**src/rtl/tdm_scanner_pkg.sv**
```systemverilog
// rtl/tdm_scanner_pkg.sv - shared types, select-to-bit mapping and hold bounds for the TDM scanner
package tdm_scanner_pkg;

  typedef enum logic [1:0] {
    ST_IDLE = 2'd0,
    ST_SCAN = 2'd1,
    ST_DONE = 2'd2
  } state_t;

  localparam int HOLD_MIN = 1;
  localparam int HOLD_MAX = 15;

  // Select 00 lands in the MSB so the frame reads in scan order.
  function automatic logic [1:0] sel_to_bit(input logic [1:0] sel);
    return 2'd3 - sel;
  endfunction

  // Out-of-range hold values are clamped rather than wrapping the 4-bit timer.
  function automatic logic [3:0] hold_terminal(input int hold);
    if (hold < HOLD_MIN) return 4'd0;
    else if (hold > HOLD_MAX) return 4'(HOLD_MAX - 1);
    else return 4'(hold - 1);
  endfunction

endpackage

```
**src/rtl/tdm_scanner_settle_timer.sv**
```systemverilog
// rtl/tdm_scanner_settle_timer.sv - 4-bit settle counter with clear/enable and terminal-count flag
module settle_timer (
  input  logic       clk,
  input  logic       rst_n,
  input  logic       clear,
  input  logic       enable,
  input  logic [3:0] terminal,
  output logic       tc
);

  logic [3:0] count;

  assign tc = (count == terminal);

  always_ff @(posedge clk) begin
    if (!rst_n) begin
      count <= 4'd0;
    end else if (clear) begin
      count <= 4'd0;
    end else if (enable) begin
      count <= count + 4'd1;
    end
  end

endmodule

```
**src/rtl/tdm_scanner.sv**
```systemverilog
// rtl/tdm_scanner.sv - walks a 4:1 mux select, samples its output and presents 4-bit frames with valid/ready
module tdm_scanner
  import tdm_scanner_pkg::*;
#(
  parameter int HOLD_CYCLES = 1
) (
  input  logic       clk,
  input  logic       rst_n,
  input  logic       start,
  input  logic       continuous,
  input  logic       mux_out,
  output logic [1:0] select_lines,
  output logic [3:0] frame,
  output logic       frame_valid,
  input  logic       frame_ready,
  output logic       busy,
  output logic       overrun
);

  localparam logic [3:0] TERMINAL = hold_terminal(HOLD_CYCLES);

  state_t     state;
  logic [3:0] shreg;
  logic [3:0] shreg_next;
  logic       tc;
  logic       in_scan;

  assign in_scan = (state == ST_SCAN);
  assign busy    = (state != ST_IDLE);

  settle_timer u_timer (
    .clk      (clk),
    .rst_n    (rst_n),
    .clear    (!in_scan || tc),
    .enable   (in_scan),
    .terminal (TERMINAL),
    .tc       (tc)
  );

  always_comb begin
    shreg_next = shreg;
    shreg_next[sel_to_bit(select_lines)] = mux_out;
  end

  always_ff @(posedge clk) begin
    if (!rst_n) begin
      state        <= ST_IDLE;
      select_lines <= 2'b00;
      frame        <= 4'b0000;
      frame_valid  <= 1'b0;
      overrun      <= 1'b0;
      shreg        <= 4'b0000;
    end else begin
      case (state)
        ST_IDLE: begin
          select_lines <= 2'b00;
          if (start) begin
            state <= ST_SCAN;
            shreg <= 4'b0000;
          end
        end
        ST_SCAN: begin
          if (start) overrun <= 1'b1;
          if (tc) begin
            shreg <= shreg_next;
            if (select_lines == 2'b11) begin
              frame        <= shreg_next;
              frame_valid  <= 1'b1;
              select_lines <= 2'b00;
              state        <= ST_DONE;
            end else begin
              select_lines <= select_lines + 2'b01;
            end
          end
        end
        ST_DONE: begin
          select_lines <= 2'b00;
          // start is a don't-care on the handshake edge itself.
          if (frame_ready) begin
            frame_valid <= 1'b0;
            shreg       <= 4'b0000;
            state       <= continuous ? ST_SCAN : ST_IDLE;
          end else if (start) begin
            overrun <= 1'b1;
          end
        end
        default: begin
          state        <= ST_IDLE;
          select_lines <= 2'b00;
          frame_valid  <= 1'b0;
        end
      endcase
    end
  end

endmodule

```
**config.mk**
```make
export PLATFORM = asap7
export DESIGN_NAME = tdm_scanner
export DESIGN_NICKNAME = d
export VERILOG_FILES = /design/src/rtl/tdm_scanner_pkg.sv /design/src/rtl/tdm_scanner_settle_timer.sv /design/src/rtl/tdm_scanner.sv
export SDC_FILE = /design/constraint.sdc
export NUM_CORES = 1
export LEC_CHECK = 0
export BUFFER_PORTS_ARGS = -buffer_cell BUFx2_ASAP7_75t_R
export CAP_MARGIN = 5
export CORE_ASPECT_RATIO = 1.25
export CORE_MARGIN = 1.5
export CORE_UTILIZATION = 49
export CORNER = TC
export CTS_CLUSTER_SIZE = 28
export DETAILED_ROUTE_END_ITERATION = 10
export PLACE_DENSITY = 0.75
export SLEW_MARGIN = 5
export SYNTH_ARGS = -nofsm -noshare
export SYNTH_HDL_FRONTEND = slang
export SYNTH_SLANG_ARGS = --single-unit
```
**constraint.sdc**
```tcl
# times in ps, capacitances in fF
create_clock -name clk -period 210 [get_ports clk]
set_input_delay 10.5 -clock clk [delete_from_list [all_inputs] [get_ports clk]]
set_output_delay 10.5 -clock clk [all_outputs]
set_load 3 [all_outputs]
```
**asap7_excerpts/config.mk**
```make
# Excerpt of asap7/config.mk
# A value set with ?= is a default, which the design's own settings replace.
export DONT_USE_CELLS          = *x1p*_ASAP7* *xp*_ASAP7*
export DONT_USE_CELLS          += SDF* ICG*
export MIN_ROUTING_LAYER       ?= M2
export MIN_CLK_ROUTING_LAYER   ?= M4
export MAX_ROUTING_LAYER       ?= M7
```
**asap7_excerpts/tech.lef**
```lef
# Excerpt of asap7/lef/asap7_tech_1x_201209.lef
LAYER M2
  TYPE ROUTING ;
  DIRECTION HORIZONTAL ;
  WIDTH 0.018 ;
  PITCH 0.045 0.036 ;
END M2
LAYER M3
  TYPE ROUTING ;
  DIRECTION VERTICAL ;
  PITCH 0.036 ;
  WIDTH 0.018 ;
END M3
LAYER M4
  TYPE ROUTING ;
  DIRECTION HORIZONTAL ;
  PITCH 0.048 ;
  WIDTH 0.024 ;
END M4
LAYER M5
  TYPE ROUTING ;
  DIRECTION VERTICAL ;
  PITCH 0.048 ;
  WIDTH 0.024 ;
END M5
LAYER M6
  TYPE ROUTING ;
  DIRECTION HORIZONTAL ;
  PITCH 0.064 ;
  WIDTH 0.032 ;
END M6
LAYER M7
  TYPE ROUTING ;
  DIRECTION VERTICAL ;
  PITCH 0.064 ;
  WIDTH 0.032 ;
  TYPE ROUTING ;
  DIRECTION VERTICAL ;
END M7
# Excerpt of asap7/lef/asap7sc7p5t_28_R_1x_220121a.lef
SITE asap7sc7p5t
  CLASS CORE ;
  SIZE 0.054 BY 0.270 ;
END asap7sc7p5t
```
**asap7_excerpts/setRC.tcl**
```tcl
# Excerpt of asap7/setRC.tcl
# kohm/um and fF/um, for estimates until the routed wires are extracted.
set_layer_rc -layer M2 -resistance 4.62311E-02 -capacitance 1.84542E-01
set_layer_rc -layer M3 -resistance 3.63251E-02 -capacitance 1.53955E-01
set_layer_rc -layer M4 -resistance 2.03083E-02 -capacitance 1.89434E-01
set_layer_rc -layer M5 -resistance 1.93005E-02 -capacitance 1.71593E-01
set_layer_rc -layer M6 -resistance 1.18619E-02 -capacitance 1.76146E-01
set_layer_rc -layer M7 -resistance 1.25311E-02 -capacitance 1.47030E-01
set_wire_rc -signal -resistance 3.23151E-02 -capacitance 1.73323E-01
set_wire_rc -clock -resistance 5.13971E-02 -capacitance 1.44549E-01
```
**asap7_excerpts/cells.lib**
```liberty
/* Parts of the Liberty data used for synthesis and timing (excerpt, values as in the source). It
   holds, for a selection of cell families, the type with the most total area after synthesis of the
   first run. Some cells of the worst setup path after synthesis of the first run are included. Some
   of that path's arcs have their delay table, with only the index points near the path's slews and
   loads. Where several tables fit an arc's edges, the slowest sets its delay; tables that set no
   delay on this path are left out. The other tables are samples, cut to their first index points.
   All files have the units and conditions of the first. Other cells, attributes and tables are
   omitted. */
/* asap7/lib/NLDM/asap7sc7p5t_INVBUF_RVT_TT_nldm_220122.lib.gz */
library (asap7sc7p5t_INVBUF_RVT_TT_nldm_211120) {
  delay_model : table_lookup;
  capacitive_load_unit (1,ff);
  leakage_power_unit : "1pW";
  time_unit : "1ps";
  voltage_unit : "1V";
  input_threshold_pct_fall : 50;
  input_threshold_pct_rise : 50;
  nom_temperature : 25;
  nom_voltage : 0.7;
  output_threshold_pct_fall : 50;
  output_threshold_pct_rise : 50;
  slew_lower_threshold_pct_fall : 10;
  slew_lower_threshold_pct_rise : 10;
  slew_upper_threshold_pct_fall : 90;
  slew_upper_threshold_pct_rise : 90;
  operating_conditions (PVT_0P7V_25C) {
    process : 1;
    temperature : 25;
    voltage : 0.7;
  }
  cell (INVx1_ASAP7_75t_R) {
    area : 0.04374;
    leakage_power () {
      value : 51.1588;
    }
    pin (Y) {
      direction : output;
      function : "!A";
      max_capacitance : 46.08;
    }
    pin (A) {
      direction : input;
      capacitance : 0.619928;
    }
  }
}
/* asap7/lib/NLDM/asap7sc7p5t_OA_RVT_TT_nldm_211120.lib.gz */
library (asap7sc7p5t_OA_RVT_TT_nldm_211120) {
  lu_table_template (delay_template_7x7_x1) {
    variable_1 : input_net_transition;
    variable_2 : total_output_net_capacitance;
  }
  cell (OA211x2_ASAP7_75t_R) {
    area : 0.11664;
    pin (Y) {
      direction : output;
      function : "(A1 * B * C) + (A2 * B * C)";
      max_capacitance : 92.16;
      timing () {
        related_pin : "C";
        timing_sense : positive_unate;
        timing_type : combinational;
        when : "(A1 * !A2 * B)";
        cell_rise (delay_template_7x7_x1) {
          index_1 ("20, 40");
          index_2 ("1.44, 2.88, 5.76");
          values ( \
            "30.1584, 34.3029, 41.2192", \
            "33.4002, 37.5604, 44.5144" \
          );
        }
      }
    }
    pin (A1) {
      direction : input;
      capacitance : 0.488092;
    }
    pin (A2) {
      direction : input;
      capacitance : 0.516908;
    }
    pin (B) {
      direction : input;
      capacitance : 0.393812;
    }
    pin (C) {
      direction : input;
      capacitance : 0.404454;
    }
  }
  cell (OA21x2_ASAP7_75t_R) {
    area : 0.10206;
    leakage_power () {
      value : 177.822;
    }
    pin (Y) {
      direction : output;
      function : "(A1 * B) + (A2 * B)";
      max_capacitance : 92.16;
      timing () {
        related_pin : "A1";
        timing_sense : positive_unate;
        timing_type : combinational;
        cell_rise (delay_template_7x7_x1) {
          index_1 ("5, 10, 20");
          index_2 ("1.44, 2.88");
          values ( \
            "21.0349, 24.7127", \
            "22.5516, 26.2269", \
            "25.8528, 29.4723" \
          );
        }
      }
    }
    pin (A1) {
      direction : input;
      capacitance : 0.554684;
    }
    pin (A2) {
      direction : input;
      capacitance : 0.584891;
    }
    pin (B) {
      direction : input;
      capacitance : 0.572654;
    }
  }
}
/* asap7/lib/NLDM/asap7sc7p5t_SEQ_RVT_TT_nldm_220123.lib */
library (asap7sc7p5t_SEQ_RVT_TT_nldm_220123) {
  lu_table_template (delay_template_7x7) {
    variable_1 : input_net_transition;
    variable_2 : total_output_net_capacitance;
  }
  power_lut_template (passive_power_template_7x1) {
    variable_1 : input_transition_time;
  }
  cell (DFFHQNx1_ASAP7_75t_R) {
    area : 0.2916;
    leakage_power () {
      value : 229.737;
    }
    pin (QN) {
      direction : output;
      function : "IQN";
      max_capacitance : 46.08;
      timing () {
        related_pin : "CLK";
        timing_sense : non_unate;
        timing_type : rising_edge;
        cell_rise (delay_template_7x7) {
          index_1 ("5, 10");
          index_2 ("2.88, 5.76");
          values ( \
            "59.6949, 73.0025", \
            "61.4278, 74.7336" \
          );
        }
      }
    }
    pin (CLK) {
      direction : input;
      capacitance : 0.474736;
      internal_power () {
        when : "(!D * !QN)";
        fall_power (passive_power_template_7x1) {
          index_1 ("5, 10");
          values ( \
            "0.573837, 0.570405" \
          );
        }
      }
    }
    pin (D) {
      direction : input;
      capacitance : 0.558822;
    }
    ff (IQN,IQNN) {
      clocked_on : "CLK";
      next_state : "!D";
    }
  }
}
/* asap7/lib/NLDM/asap7sc7p5t_SIMPLE_RVT_TT_nldm_211120.lib.gz */
library (asap7sc7p5t_SIMPLE_RVT_TT_nldm_211120) {
  lu_table_template (delay_template_7x7_x1) {
    variable_1 : input_net_transition;
    variable_2 : total_output_net_capacitance;
  }
  power_lut_template (power_template_7x7_x1) {
    variable_1 : input_transition_time;
    variable_2 : total_output_net_capacitance;
  }
  cell (AND3x1_ASAP7_75t_R) {
    area : 0.08748;
    leakage_power () {
      value : 100.76;
    }
    pin (Y) {
      direction : output;
      function : "(A * B * C)";
      max_capacitance : 46.08;
      timing () {
        related_pin : "C";
        timing_sense : positive_unate;
        timing_type : combinational;
        cell_rise (delay_template_7x7_x1) {
          index_1 ("20, 40");
          index_2 ("1.44, 2.88");
          values ( \
            "29.7683, 36.2138", \
            "32.7618, 39.3041" \
          );
        }
      }
      internal_power () {
        related_pin : "C";
        rise_power (power_template_7x7_x1) {
          index_1 ("5, 10");
          index_2 ("0.72, 1.44, 2.88");
          values ( \
            "0.0961498, 0.100344, 0.104852", \
            "0.092988, 0.09699, 0.101525" \
          );
        }
      }
    }
    pin (A) {
      direction : input;
      capacitance : 0.589755;
    }
    pin (B) {
      direction : input;
      capacitance : 0.553015;
    }
    pin (C) {
      direction : input;
      capacitance : 0.55229;
    }
  }
  cell (AND4x2_ASAP7_75t_R) {
    area : 0.11664;
    pin (Y) {
      direction : output;
      function : "(A * B * C * D)";
      max_capacitance : 92.16;
      timing () {
        related_pin : "A";
        timing_sense : positive_unate;
        timing_type : combinational;
        cell_rise (delay_template_7x7_x1) {
          index_1 ("40, 80");
          index_2 ("2.88, 5.76, 11.52");
          values ( \
            "46.9299, 54.574, 67.6223", \
            "55.9796, 63.7898, 76.9806" \
          );
        }
      }
    }
    pin (A) {
      direction : input;
      capacitance : 0.594102;
    }
    pin (B) {
      direction : input;
      capacitance : 0.551155;
    }
    pin (C) {
      direction : input;
      capacitance : 0.548683;
    }
    pin (D) {
      direction : input;
      capacitance : 0.565816;
    }
  }
}
```
# --- The excerpt's cells in the synthesized netlist of the first run ---
synth_cells_by_type:
  columns: ["lib_cell", "count", "total_area_um2"]
  rows:
  - ["DFFHQNx1", 17, 4.957]
  - ["AND3x1", 13, 1.137]
  - ["OA21x2", 9, 0.919]
  - ["OA211x2", 5, 0.583]
  - ["INVx1", 12, 0.525]
  - ["AND4x2", 1, 0.117]
  - ["types not in the excerpt (19)", 39, 4.039]
  - ["all cells", 96, 12.276]

# --- Slew, load and delay along the worst setup path after synthesis of the first run ---
# Ideal clock, no wire load.
synth_launch:
  path_kind: "register -> register"
  launch_clock_arrival_ps: 0.0
synth_path_arcs:
  columns: ["lib_cell", "arc", "edges", "input_slew_ps", "output_load_fF", "arc_delay_ps", "t_out_ps"]
  rows:
  - ["DFFHQNx1", "CLK -> QN", "rise -> rise", 0.0, 3.73, 61.9, 61.9]
  - ["AND4x2", "A -> Y", "rise -> rise", 44.1, 6.64, 57.5, 119.4]
  - ["AND3x1", "C -> Y", "rise -> rise", 39.8, 1.58, 33.4, 152.7]
  - ["OA211x2", "C -> Y", "rise -> rise", 20.6, 0.55, 27.7, 180.4]
  - ["OA21x2", "A1 -> Y", "rise -> rise", 10.5, 0.56, 20.5, 200.9]
synth_path_end:
  t_arrival_ps: 200.9
  required_time_ps: 192.3
  setup_slack_ps: -8.6

==> flow_metrics.py, run 1 <==
metrics = {
    "sta": {
        "timing.hold.ws_ps": 3.33,
        "hold_violations": 0,
        "worst_slack_ps": 0.846,
        "rsz0062_at_grt": "true",
        "slew_violations": 0,
        "finalCritPeriodShare": 0.996,
        "fmax_ghz": 4.78,
        "worst_pin_slew_ps": 53.4,
        "setup_violations": 0,
        "fin_crit_ps": 209,
        "relSlewSlack": 0.833,
        "tns_ps": 0,
        "fin_skew_ps": 4.10,
    },
    "power_and_ir_drop": {
        "p_total_mw": 0.194,
        "p_per_area_nw_per_um2": 12200,
        "p_leak_nw": 16.5,
        "irDropWorstVdd_mv": 5.02,
    },
    "setup_path": {
        "slowest_stage": "DFFHQNx1",
        "crit_type": "reg -> reg",
        "critical_path.top_delay_family": "simple AND/OR/NAND/NOR gates",
        "worstPathCellList": "AND4x2, AND3x1, OA211x2, OA21x2",
        "cp-start-kind": "register",
        "cp.buffers_inverters": 0,
        "cp_slowest_stage_delay_ps": 60,
        "required_ps": 244,
        "cp_max_fo": 6,
        "critical_path_arrival_ps": 243,
        "cp-end-kind": "register",
    },
    "finish": {
        "drive_gt1_frac": 0.504,
        "postLayoutCellArea_um2": 16.0,
        "final_common_cell": "BUFx2",
        "n_antenna_cell": 0,
        "final_nets": 132,
        "fillers": 134,
        "syn2layout_area_growth_pct": 29.9,
        "finalNonFillerCells": 165,
        "fin_util": 0.667,
        "layout_common_cells": "BUFx2 (19), DFFHQNx1 (17), BUFx3 (13)",
    },
    "die": {
        "coreArea_um2": 23.9,
        "num_rows": 20,
        "start_util": 0.513,
        "die_w_um": 7.48,
        "dieArea_um2": 64.3,
        "io_pins": 15,
        "die_y_um": 8.60,
    },
    "synthesis": {
        "postSynthCellCount": 96,
        "seq_area_frac_synth": 0.404,
        "synth_seq_cells": 17,
        "postSynthAreaPerCell_um2": 0.128,
        "syn_area_um2": 12.3,
        "synth.net_count": 102,
        "synth.distinct_cells": 25,
        "synth_warnings": 1,
    },
    "outcome": {
        "outcome": "finished clean",
    },
    "clock_network": {
        "cts_root_buf": "BUFx2",
        "cts_tree": "done",
        "cts-resized-gates": 0,
        "clk_latency_ps": 45,
        "cts_sinks": 17,
        "clk_path_buf_depth": 2,
        "cts_buffers": 3,
        "clkTransAtPathRegs_ps": 32,
        "cts_htree_levels": 1,
    },
    "detailed_routing": {
        "first_pass_iters": 2,
        "routed_wl_um": 214,
        "postRouteAntennaNets": 0,
        "num_vias": 925,
        "routed_via_density": 5.61,
        "post_drt_wl_per_cell_um": 1.30,
        "drtIter0Drc": 20,
        "drcViolationCount": 0,
    },
    "placed_design": {
        "port_buffers": 14,
        "place_area_um2": 15.3,
        "dp_hpwl_um": 178,
        "pre_cts_slack_ps": 2.15,
        "post-place-cells": 158,
        "place_congestion": 0.485,
    },
    "flow_run": {
        "maxCapViolCount": 0,
    },
    "global_route": {
        "grt_pass1_wl_um": 351,
        "grt_start_max_net_pins": 13,
        "gr-total-overflow": 0,
        "grt_pass1_vias": 872,
        "grt_util_all_layers": 0.0422,
    },
    "hold_path": {
        "worstHoldPathType": "in -> reg",
    },
}
==> sequential cells by signal, summed over array words and instances, names as in the netlist <==
register	flops
state	2
u_timer.count	4
frame_valid	1
overrun	1
select_lines	2
shreg	3
frame	4
==> what timing repair did <==
item | in CTS | in global routing
hold buffers | 1 | 1
setup buffers | 0 | 1
pin swaps | 1 | 0
hold endpoints to repair | 7 | 1
setup endpoints to repair | 1 | 6
==> layer usage <==
| layer | up-vias | global-route usage | routed length [um] |
|---|---|---|---|
| M7 | - | 0 | 0 |
| M6 | 0 | 0 | 0 |
| M5 | 0 | 0.0215 | 12 |
| M4 | 15 | 0.0145 | 11 |
| M3 | 38 | 0.0935 | 115 |
| M2 | 489 | 0.0744 | 75 |
| M1 | 383 | - | - |
==> cells in the mapped netlist <==
library cell	number	share of area
AND3x1	13	0.093
NAND2x1	4	0.029
OA211x2	5	0.048
NAND3x1	2	0.026
INVx2	2	0.0095
OR3x1	3	0.021
AND4x2	1	0.0095
INVx3	1	0.0059
INVx1	12	0.043
OR4x1	2	0.017
XOR2x2	2	0.026
AND2x2	4	0.029
DFFHQNx1	17	0.40
BUFx2	4	0.024
NAND2x2	1	0.012
BUFx3	1	0.0071
OR2x4	1	0.0095
OAI21x1	2	0.019
AO21x1	4	0.029
OA31x2	1	0.018
AOI21x1	1	0.0095
XNOR2x2	1	0.013
NOR2x1	1	0.0071
OA21x2	9	0.075
OR5x1	2	0.019
==> cell type report <==
| cell class | count | area (um^2) | share of cell area |
|---|---|---|---|
| flip-flops and latches | 17 | 4.96 | 0.311 |
| clock buffers | 4 | 0.423 | 0.0265 |
| repair buffers | 30 | 2.45 | 0.154 |
| multi-input cells | 59 | 6.24 | 0.391 |
| well taps | 40 | 1.17 | 0.0731 |
| inverters | 15 | 0.714 | 0.0448 |
==> final timing paths <==
| check | start | cells past startpoint | slack (ps) | endpoint |
|---|---|---|---|---|
| hold reg to reg | overrun | 2 | 68 | overrun |
| setup reg to reg | u_timer.count[0] | 4 | 0.8 | shreg[3] |
| hold / removal | continuous | 4 | 3 | state[0] |
| setup / recovery | u_timer.count[0] | 4 | 0.8 | shreg[3] |
==> power breakdown <==
group | switching [mW] | internal, mW
clock | 0.0312 | 0.0347
sequential | 0.00180 | 0.0979
combinational | 0.0145 | 0.0143
==> cells by family (layout without fill, tap and decap cells) <==
kind of cell / after synthesis / count (layout) / share of synthesized area
simple gates: 34 / 34 / 0.271
buf+inv: 20 / 49 / 0.0891
xor+xnor: 3 / 3 / 0.0392
compound gates: 22 / 22 / 0.197
flops: 17 / 17 / 0.404
==> tightest hold or removal path, cell delays in order <==
cell     delay (ps)
BUFx2            16
OAI21x1          11
AOI21x1           6
OA21x2           22
Power figures use the tool's default switching activity.
==> inputs of run 2 (changes only) <==
--- a/config.mk
+++ b/config.mk
@@ -5,11 +5,12 @@
 export SDC_FILE = /design/constraint.sdc
 export NUM_CORES = 1
 export LEC_CHECK = 0
+export ABC_AREA = 1
 export BUFFER_PORTS_ARGS = -buffer_cell BUFx2_ASAP7_75t_R
 export CAP_MARGIN = 5
 export CORE_ASPECT_RATIO = 1.25
 export CORE_MARGIN = 1.5
-export CORE_UTILIZATION = 49
+export CORE_UTILIZATION = 55
 export CORNER = TC
 export CTS_CLUSTER_SIZE = 28
 export DETAILED_ROUTE_END_ITERATION = 10
==> constraint.sdc (replaced) <==
# times in ps, capacitances in fF
create_clock -name clk -period 220 [get_ports clk]
set_input_delay 11 -clock clk [delete_from_list [all_inputs] [get_ports clk]]
set_output_delay 11 -clock clk [all_outputs]
set_load 3 [all_outputs]
==> run 2 against run 1 <==
Against the previous run: register-to-register slack better by 9 ps; critical path type is now reg -> out; largest power group unchanged; hold slack better by 0.24 ps; clock skew is 1.0 ps lower; routed wire length is 14% higher; sequential share of layout area is 2.6 points lower.
==> flow_metrics.py, run 2 <==
metrics = {
    "outcome": {
        "outcome": "finished clean",
    },
    "power_and_ir_drop": {
        "p_leak_nw": 17.2,
        "irDropWorstVdd_mv": 6.63,
        "p_per_area_nw_per_um2": 11400,
    },
    "synthesis": {
        "postSynthCellCount": 124,
        "synth_largest_area_cell": "DFFHQNx1",
        "synth_warnings": 1,
        "seq_area_frac_synth": 0.334,
        "yosys-top-cells-count": "DFFHQNx1 (18), AOI21x1 (15), NAND2x1 (15)",
        "synth-main-ff-cell": "DFFHQNx1",
        "postSynthAreaPerCell_um2": 0.127,
        "yosys-top-cells-area": "DFFHQNx1 (33%), AOI21x1 (11%), NAND2x1 (8.3%), OAI21x1 (6.7%), AO21x1 (4.4%)",
        "synthArstFlopShare": 0,
        "synth_seq_cells": 18,
        "synth.net_count": 130,
        "synth.distinct_cells": 25,
        "syn_area_um2": 15.7,
        "synth.most_common_cell": "DFFHQNx1",
        "synth_top_area_frac": 0.334,
    },
    "setup_path": {
        "r2r_start": "state[0]",
        "cp-start-kind": "register",
        "cp-end-kind": "primary output",
        "worstSetupStartpoint": "state[0]",
        "cp_max_fo": 4,
        "required_ps": 209,
        "crit_type": "reg -> out",
        "critical_path_arrival_ps": 201,
    },
    "sta": {
        "setup_violations": 0,
        "rsz0062_at_grt": "false",
        "finalCritPeriodShare": 0.962,
        "worst_pin_slew_ps": 74.0,
        "worst_slack_ps": 8.45,
        "relSlewSlack": 0.769,
        "tns_ps": 0,
        "fin_crit_ps": 212,
        "fin_skew_ps": 3.08,
        "slew_violations": 0,
        "fmax_ghz": 4.73,
        "hold_violations": 0,
    },
    "finish": {
        "n_antenna_cell": 0,
        "top_regs": "frame (4), shreg (4), u_timer.count (4)",
        "final_nets": 154,
        "layout_common_cells": "BUFx2 (19), DFFHQNx1 (17), NAND2x1 (15), AOI21x1 (15), INVx1 (14)",
        "final_common_cell": "BUFx2",
        "postLayoutCellArea_um2": 18.5,
        "syn2layout_area_growth_pct": 17.6,
        "drive_gt1_frac": 0.342,
    },
    "detailed_routing": {
        "postRouteAntennaNets": 0,
        "wl_m4_um": 18,
        "drtIter0Drc": 13,
        "wl_m3_um": 122,
        "routed_wl_um": 245,
        "wl_m2_um": 99,
        "routed_via_density": 5.55,
        "num_vias": 1044,
        "first_pass_iters": 2,
        "drcViolationCount": 0,
        "post_drt_wl_per_cell_um": 1.30,
    },
    "clock_network": {
        "cts_buffers": 3,
        "clk_latency_ps": 44,
        "cts_tree": "done",
        "cts_sinks": 18,
        "clkTransAtPathRegs_ps": 30,
        "cts_root_buf": "BUFx2",
        "cts_htree_levels": 1,
        "clk_path_buf_depth": 2,
    },
    "global_route": {
        "gr-total-overflow": 0,
        "grt_pass1_vias": 1005,
        "grt_pass1_wl_um": 411,
        "grt_start_max_net_pins": 10,
        "grt_util_all_layers": 0.0463,
    },
    "hold_path": {
        "worstHoldPathType": "in -> reg",
        "hold_start": "rst_n",
    },
    "placed_design": {
        "place_area_um2": 18.0,
        "pre_cts_slack_ps": 6.13,
        "place_congestion": 0.490,
        "dp_hpwl_um": 203,
        "port_buffers": 14,
    },
    "die": {
        "die_w_um": 7.78,
        "num_rows": 21,
        "die_y_um": 8.98,
        "start_util": 0.584,
        "coreArea_um2": 26.9,
        "dieArea_um2": 69.9,
        "io_pins": 15,
    },
    "flow_run": {
        "maxCapViolCount": 0,
    },
}
run 2: changes by cell type after synthesis, moves of 5 or more:
cell / change
OAI21x1: +7
OA21x2: -5
AOI21x1: +14
OA211x2: -5
NAND2x1: +11
AND3x1: -6
run 2: cell type report:
type                            instances  area [um^2]
Sequential cell                        18         5.26
Multi-Input combinational cell         83         8.98
Tap cell                               42         1.22
Timing Repair Buffer                   22         1.75
Clock buffer                            3        0.219
Fill cell                             161         8.44
Inverter                               20         1.06
run 2: timing repair:
item | CTS | global route
hold endpoints to repair | 7 | 0
setup buffers | 1 | 0
endpoints found under the setup margin | 1 | 1
hold buffers | 2 | 0
gates resized for setup | 0 | 1
run 2: critical path, stage by stage (launching register included):
cell,delay [ps]
DFFHQNx1,58
BUFx3,28
AND2x4,23
INVx1,17
BUFx2,29
run 2: kinds of logic (layout without fill, tap and decap cells):
kind of cell,after synthesis,count (layout),synth area share
and+or+nand+nor,44,44,0.292
buffers and inverters,23,45,0.0955
AOI/OAI and AO/OA,37,37,0.258
DFF,18,18,0.334
xor gates and xnor gates,2,2,0.0213
run 2: layer usage:
metal  track usage  part of all wire  vias to the layer above
M7               0                 0                        -
M6               0                 0                        0
M5          0.0151             0.020                        0
M4          0.0187             0.073                        9
M3          0.0991              0.50                       38
M2          0.0916              0.40                      556
M1               -                 -                      441
run 2: path summary, 6_finish.rpt:
path | to | slack, ps | cells past startpoint
hold / removal | overrun | 4 | 3
hold reg to reg | frame_valid | 53 | 1
setup / recovery | busy | 8 | 4
setup reg to reg | shreg[0] | 10 | 6
run 2: report_power, final:
group / switching, mW / internal [mW] / total, mW
Clock: 0.0289 / 0.0143 / 0.0431
Sequential: 0.00360 / 0.104 / 0.108
Combinational: 0.0357 / 0.0244 / 0.0602
Total: 0.0682 / 0.143 / 0.211
run 2: through the flow:
stage / instances / power, mW / hold WS (ps) / utilization
3_3_place_gp: 182 / 0.170 / 40.1 / 0.669
4_1_cts: 188 / 0.212 / 3.37 / 0.686
5_1_grt: 188 / 0.217 / 0.474 / 0.687
3_5_place_dp: 182 / 0.171 / 40.2 / 0.669
6_report: 188 / 0.211 / 3.57 / 0.687
2_1_floorplan: 124 / 0.160 / 14.1 / -
